`src/rtl/cplx_dly_pkg.sv`:
```
// Shared types and helpers for the complex delay line.
// Depth arithmetic and the stage record layout live here.
package cplx_dly_pkg;

  localparam int DATA_W_DEF = 32;

  // Bits needed to hold a depth value 0..max_d.
  function automatic int depth_w(input int max_d);
    return $clog2(max_d + 1);
  endfunction

  // Effective depth: 0 maps to 1, oversize maps to max_d.
  function automatic int clamp_depth(
    input int sel,
    input int max_d
  );
    if (sel < 1)
      return 1;
    if (sel > max_d)
      return max_d;
    return sel;
  endfunction

  // Stage record at the default width.
  typedef struct packed {
    logic                  valid;
    logic [DATA_W_DEF-1:0] re;
    logic [DATA_W_DEF-1:0] img;
  } stage_t;

endpackage

```
`src/rtl/cplx_dly_stage.sv`:
```
// One delay-line register: payload moves on en,
// valid moves on en and is cleared by flush.
module cplx_dly_stage
  import cplx_dly_pkg::*;
#(
  parameter int W = 2 * DATA_W_DEF
) (
  input  logic         clk,
  input  logic         rst,
  input  logic         en,
  input  logic         flush,
  input  logic         d_valid,
  input  logic [W-1:0] d_data,
  output logic         q_valid,
  output logic [W-1:0] q_data
);

  // Payload shifts on en; flush clears only valid.
  always_ff @(posedge clk or posedge rst) begin
    if (rst) begin
      q_valid <= 1'b0;
      q_data  <= '0;
    end else begin
      if (en)
        q_data <= d_data;
      if (flush)
        q_valid <= 1'b0;
      else if (en)
        q_valid <= d_valid;
    end
  end

endmodule

```
`src/rtl/cplx_delay_line.sv`:
```
// Runtime-depth complex delay line with valid, stall and flush.
// Optional macro CPLX_DLY_CONJ_EN adds a conj sideband bit.
module cplx_delay_line
  import cplx_dly_pkg::*;
#(
  parameter  int DATA_W    = DATA_W_DEF,
  parameter  int MAX_DEPTH = 16,
  parameter  int DEF_DEPTH = 5,
  localparam int DW        = depth_w(MAX_DEPTH)
) (
  input  logic              clk,
  input  logic              rst,
  input  logic              en,
  input  logic              in_valid,
  input  logic [DATA_W-1:0] a_re,
  input  logic [DATA_W-1:0] a_img,
`ifdef CPLX_DLY_CONJ_EN
  input  logic              conj,
`endif
  input  logic [DW-1:0]     depth_sel,
  output logic [DATA_W-1:0] a1_re,
  output logic [DATA_W-1:0] a1_img,
  output logic              out_valid
);

`ifdef CPLX_DLY_CONJ_EN
  localparam int PW = 2 * DATA_W + 1;
`else
  localparam int PW = 2 * DATA_W;
`endif

  logic [DW-1:0]        d_eff;
  logic [DW-1:0]        d_q;
  logic                 flush;
  logic                 st0_flush;
  logic [PW-1:0]        in_data;
  logic [MAX_DEPTH-1:0] tap_v;
  logic [PW-1:0]        tap_d [MAX_DEPTH];
  logic                 sel_v;
  logic [PW-1:0]        sel_d;
  logic [DATA_W-1:0]    sel_re;
  logic [DATA_W-1:0]    sel_img;
  logic [DATA_W-1:0]    out_img;

  assign d_eff =
    DW'(clamp_depth(int'(depth_sel), MAX_DEPTH));
  assign flush = (d_eff != d_q);

  // With en high the first stage still takes in_valid.
  assign st0_flush = flush & ~en;

`ifdef CPLX_DLY_CONJ_EN
  assign in_data = {conj, a_re, a_img};
`else
  assign in_data = {a_re, a_img};
`endif

  assign tap_v[0] = in_valid;
  assign tap_d[0] = in_data;

  for (genvar k = 1; k < MAX_DEPTH; k++) begin : g_stage
    cplx_dly_stage #(
      .W (PW)
    ) u_stage (
      .clk     (clk),
      .rst     (rst),
      .en      (en),
      .flush   (k == 1 ? st0_flush : flush),
      .d_valid (tap_v[k-1]),
      .d_data  (tap_d[k-1]),
      .q_valid (tap_v[k]),
      .q_data  (tap_d[k])
    );
  end

  // Pick tap[D-1] for the output register.
  always_comb begin
    sel_v = tap_v[0];
    sel_d = tap_d[0];
    for (int k = 1; k < MAX_DEPTH; k++) begin
      if (int'(d_eff) == k + 1) begin
        sel_v = tap_v[k];
        sel_d = tap_d[k];
      end
    end
  end

  assign sel_re  = sel_d[2*DATA_W-1:DATA_W];
  assign sel_img = sel_d[DATA_W-1:0];

  // Conjugate on the way out; most-negative wraps.
`ifdef CPLX_DLY_CONJ_EN
  assign out_img = sel_d[PW-1] ? DATA_W'(0) - sel_img
                               : sel_img;
`else
  assign out_img = sel_img;
`endif

  // Output register, depth tracking and flush of out_valid.
  always_ff @(posedge clk or posedge rst) begin
    if (rst) begin
      a1_re     <= '0;
      a1_img    <= '0;
      out_valid <= 1'b0;
      d_q       <= DW'(DEF_DEPTH);
    end else begin
      d_q <= d_eff;
      if (en) begin
        a1_re  <= sel_re;
        a1_img <= out_img;
      end
      if (flush)
        out_valid <= 1'b0;
      else if (en)
        out_valid <= sel_v;
    end
  end

endmodule

```
`config.mk`:
```
export PLATFORM = asap7
export DESIGN_NAME = cplx_delay_line
export DESIGN_NICKNAME = d
export VERILOG_FILES = /design/src/rtl/cplx_dly_pkg.sv /design/src/rtl/cplx_dly_stage.sv /design/src/rtl/cplx_delay_line.sv
export SDC_FILE = /design/constraint.sdc
export NUM_CORES = 2
export LEC_CHECK = 0
export ABC_CLOCK_PERIOD_IN_PS = 560
export BUFFER_PORTS_ARGS = -buffer_cell BUFx2_ASAP7_75t_R
export CAP_MARGIN = 40
export CORE_MARGIN = 1.2
export CORE_UTILIZATION = 68
export CORNER = TC
export CTS_CLUSTER_SIZE = 10
export DETAILED_ROUTE_END_ITERATION = 16
export PLACE_DENSITY = 0.88
export RECOVER_POWER = 100
export SYNTH_ARGS = -nofsm -noshare
export SYNTH_HDL_FRONTEND = slang
export SYNTH_HIERARCHICAL = 1
export SYNTH_MINIMUM_KEEP_SIZE = 0
export SYNTH_SLANG_ARGS = --single-unit
```
`constraint.sdc`:
```
# times in ps, capacitances in fF
create_clock -name clk -period 560 [get_ports clk]
set_input_delay 56 -clock clk [delete_from_list [all_inputs] [get_ports clk]]
set_output_delay 56 -clock clk [all_outputs]
set_load 0.5 [all_outputs]
```
**Word level (Yosys, flattened, before mapping)**

Cells that the tools add are included.
Widths: inputs -> output; s select.

- Bits in registers: 1,045
- Input port bits: 73
- Output and inout bits: 65
- Logic and storage cells: 125

- Order comparisons: 2
- Equality and inequality tests: 16
- Mux-type cells: 69
- Bitwise operators: 2
- Reduce and logical (&&, ||, !) cells: 2

Operator list:

| kind | number |
|---|---|
| $mux 64 | 15 |
| $mux 1 | 51 |
| $eq 5x5->1 const B | 9 |
| $eq 5x4->1 const B | 4 |
| $mux 5 | 3 |
| $eq 5x3->1 const B | 2 |
| $gt 5x5->1 const B | 1 |
| $lt 5x1->1 const B | 1 |
| $ne 5x5->1 | 1 |
| $reduce_bool 2->1 | 2 |
| $and 1x1->1 | 1 |
| $not 1->1 | 1 |

**Depth between registers and ports, before layout**

- Depth in word-level cells: 23
- Depth in mapped cells: 10
- Depth with buffers taken out: 8

**By module**

The synthesis kept the hierarchy.

Modules (own cells, without submodules):

| module | times used | cells each | area each (µm²) |
|---|---|---|---|
| cplx_dly_stage | 15 | 341 | 44.221 |
| cplx_delay_line | 1 | 1,565 | 189.409 |

**Worst setup path before layout**

No wires, ideal clock.

- Path kind: input -> register
- From: input depth_sel[1]
- To: register g_stage[10].u_stage.q_valid
- Library setup time: 28.2 ps
- Arrival: 316.9 ps
- Slack: 214.8 ps
- Cell stages on the path: 9
- Cells stage by stage: BUFx6f -> BUFx2 -> BUFx2 -> OR3x1 -> AOI21x1 -> XOR2x2 -> AND3x1 -> INVx1 -> NOR2x1

- Longest elaborated chain between the ends: 7
- Elaborated cells on any way between the ends: 12
- Classes of those cells: 2 x order compare; 1 x eq/ne; 8 x mux; 1 x reduce/logical

Ends and longest elaborated chain:

| element | line | RTL |
|---|---|---|
| from (decl) | cplx_delay_line.sv:20 | `input logic [DW-1:0] depth_sel,` |
| $lt 5x1->1 / $gt 5x5->1 (equally long branches) | cplx_dly_pkg.sv:17, cplx_dly_pkg.sv:19 |  |
| $mux 1, on equally long branches | cplx_dly_pkg.sv:17, cplx_dly_pkg.sv:19 |  |
| $mux 5 / $mux 1 (equally long branches) | cplx_dly_pkg.sv:19 | `if (sel > max_d)` |
| $mux 5 | cplx_dly_pkg.sv:21 | `return sel;` |
| $mux 5 (*) | cplx_dly_pkg.sv:19 |  |
| via d_eff[0] | cplx_delay_line.sv:32 | `logic [DW-1:0] d_eff;` |
| $ne 5x5->1 (*) | cplx_delay_line.sv:47 | `assign flush = (d_eff != d_q);` |
| via flush | cplx_delay_line.sv:34 | `logic flush;` |
| $mux 1 / $reduce_bool 2->1 (equally long branches) | - |  |
| to (signal assigned) | cplx_dly_stage.sv:29 | `q_valid <= d_valid;` |
| to (decl) | cplx_dly_stage.sv:14 | `output logic q_valid,` |

The timed path passes the listed nets; every way through them passes the cells marked *. The select of a mux whose other input is x is not followed.
A chain may end at the register's enable or synchronous reset.

==> results by group <==
Die
  • Rows: 130
  • I/O pin count: roughly 140
  • Initial core utilization: 0.6879
  • Die area: between 1000 and 1500 um2
  • Die width: approximately 38 um
  • Total core area: 1240 um2
  • Die Ht: around 38 um

Power
  • Pwr Total: about 6.3 mW
  • Logic pwr share: 0.242
  • Seq pwr share: 0.402
  • Peak VDD IR: roughly 4.3 mV
  • P_sw: approximately 1.9 mW
  • Net Sw Frac: 0.2978
  • Power per Cell Area: ~6700 nW/um2
  • Internal power of the cells: 4.425 mW
  • Clock share of power: 0.356
  • Leakage power: roughly 700 nW

Routing
  • Post-route ant nets: 0
  • Residual DRC: 0
  • Detailed Route WL: 18.82 mm
  • Starting DRC count in detailed routing: 2076
  • Pre-antenna DRT Iters: 6
  • Vias per Instance: between 7 and 8
  • Per-cell routed wire length: around 2.3 um
  • Vias: 60166

Placed design
  • Placed cell areas: ~890 um2
  • Pre-CTS setup slack: about 100 ps
  • Final HPWL DP: between 10 and 15 mm
  • Placed cells: 7843
  • Port buffer count: approximately 140
  • Placer Congestion: a little under 0.6

Timing
  • Period minus WS final: 461.3 ps
  • RSZ-0062 raised after global routing: no
  • Clk_skew: around 14 ps
  • Final hold violation count: 0
  • WHS: 8.742 ps
  • Setup tns final: 0 ps
  • # setup viols final: 0
  • Measured slew at the worst slew-check pin: about 650 ps
  • Final Max Tran Viols: ~1500
  • Final period util: 0.8237
  • Relative slew slack: -1.040
  • Max Clk Rate: 2168 MHz
  • Final setup margin: about 99 ps

Synth
  • Cell taking the most area after synthesis: DFFASRHQNx1
  • Largest cells by area after synthesis: DFFASRHQNx1 46%, OA21x2 15%, INVx1 10%
  • Predominant post-synthesis flop cell: DFFASRHQNx1
  • Post-synthesis register bit count: 1045
  • Mapped cell area: between 800 and 900 um2
  • Sequential area share after synthesis: 0.4646
  • Top cell type's share of synthesized area: 0.4646
  • Mean Syn Cell Area: about 0.13 um2
  • Distinct cells, synth: 31
  • Post-Syn Instances: between 6000 and 7000
  • Syn. warnings: 47
  • Ys async rst share: 1.000

Global routing
  • Largest net degree at the start of global routing: about 190
  • GRT Util Overall: 0.1554
  • First-pass GRT wire length: between 20 and 30 mm
  • Vias in the first global route: between 50000 and 60000
  • Grt ovf: 0

Worst setup path
  • CP max FO: approximately 180
  • CP endpoint kind: flop
  • Worst Setup Start Kind: input pin
  • Reg2Reg Setup Slack: ~270 ps
  • WP data arrival: between 500 and 600 ps
  • Kind of critical path: input pin to flop
  • Worst path required time: 649 ps

Cells and area
  • Nets: a little under 8000
  • Layout Cells excl Fill: just over 8000
  • Final instance area: around 940 um2
  • Area grow syn2layout: 10.21%
  • N_diodes: 0
  • Most frequent cells in the layout: 2026 x INVx1, 1233 x OA21x2, 1045 x DFFASRHQNx1, 1045 x TIEHIx1, 977 x NAND2x1
  • Most common cell after layout, fill and taps aside: INVx1
  • FILL cells: between 5000 and 6000
  • Share of layout cells above drive strength 1: 0.2922
  • Fin util: 0.7582

Clock network
  • Worst skew pair latency: 119 ps
  • CTS tree: done
  • Clk buf depth: 3
  • Reg clk slew, reported paths: roughly 12 ps
  • # Post-CTS Setup Buffers: 0
  • CTS Sinks: roughly 1000
  • Inserted Clock Buffers: 114
  • Resize count post-CTS: 0
  • Clock root buffer: BUFx8
  • H-Tree Level Count: 3

Outcome
  • Outcome: finished with violations
  • Failing checks: max-capacitance violations, max-slew violations

Run
  • Max-cap violations: 3

Worst hold path
  • Tightest Hold Check Type: input pin to flop
path summary, 6_finish.rpt:
kind | start | to | depth (start not counted)
setup / recovery | en | a1_img[31] | 5
hold / removal | a_re[28] | g_stage[1].u_stage/q_data[60] | 6
setup reg to reg | d_q[3] | g_stage[3].u_stage/q_valid | 6
hold reg to reg | g_stage[6].u_stage/q_data[33] | g_stage[7].u_stage/q_data[33] | 4
max in group asynchronous | rst | g_stage[11].u_stage/q_data[19] | 4
min in group asynchronous | rst | g_stage[12].u_stage/q_valid | 3
layout make-up:
cell class                      instances  area (um2)  share of cell area
Clock inverter                          7       1.429            0.001520
Timing Repair Buffer                  395       32.72             0.03481
Tie cell                             1045       45.71             0.04863
Sequential cell                      1045       396.1              0.4215
Inverter                             2032       88.98             0.09468
Tap cell                              326       9.506             0.01011
Clock buffer                          115       35.58             0.03785
Multi-Input combinational cell       3177       329.8              0.3509
state kept, by name, summed over array words and instances, names as in the netlist:
| name | flops |
|---|---|
| g_stage.u_stage/q_data | 960 |
| g_stage.u_stage/q_valid | 15 |
| a1_img | 32 |
| d_q | 5 |
| a1_re | 32 |
| out_valid | 1 |
cell families (layout without fill, tap and decap cells):
kind of cell,Yosys count,count (layout),share of synthesized area
AND/OR/NAND/NOR,1152,1152,0.1185
buffers and inverters,2442,2549,0.1479
flip-flops,1045,1045,0.4646
other,16,1045,0.0008207
AO/OA/AOI/OAI,2022,2022,0.2677
XOR/XNOR,3,3,0.0005642
power groups by stage:
| stage | clock [mW] | combinational (mW) | sequential [mW] |
|---|---|---|---|
| 5_1_grt | 2.31 | 1.60 | 2.54 |
| 3_5_place_dp | 0 | 1.48 | 2.56 |
| 3_3_place_gp | 0 | 1.44 | 2.56 |
| 2_1_floorplan | 0 | 1.29 | 2.56 |
| 4_1_cts | 2.23 | 1.51 | 2.53 |
| 6_report | 2.24 | 1.53 | 2.53 |
per-layer routing:
layer | GRT usage | routed length [um] | vias up
M3 | 0.2859 | 8517 | 6286
M7 | 0 | 0 | -
M5 | 0.01884 | 246 | 6
M4 | 0.05267 | 3906 | 294
M2 | 0.4179 | 6144 | 31998
M1 | - | - | 21582
M6 | 0 | 7 | 0
cell usage after synthesis (2+ instances only):
master	instances
DFFASRHQNx1	1045
TIEHIx1	16
OR4x1	7
BUFx4f	15
XOR2x2	3
NAND2x1	977
OA211x2	197
AO221x1	65
NOR2x1	20
OR3x1	70
AOI21x1	2
AND2x2	67
BUFx3	22
INVx1	2030
OR2x2	2
BUFx2	286
AO21x1	197
BUFx6f	87
AO31x2	65
OA22x2	193
INVx2	2
AO22x1	64
OA21x2	1233
OAI21x1	3
OR5x1	2
AND4x1	5
repair_timing:
action,CTS,global route
hold endpoints to repair,76,1
hold buffers,172,1
setup endpoints to repair,0,0
critical path, cell delays in order:
cell	delay (ps)
BUFx2	14
BUFx8	47
BUFx3	224
OA21x2	84
AO21x1	19
Power figures use the tool's default switching activity.
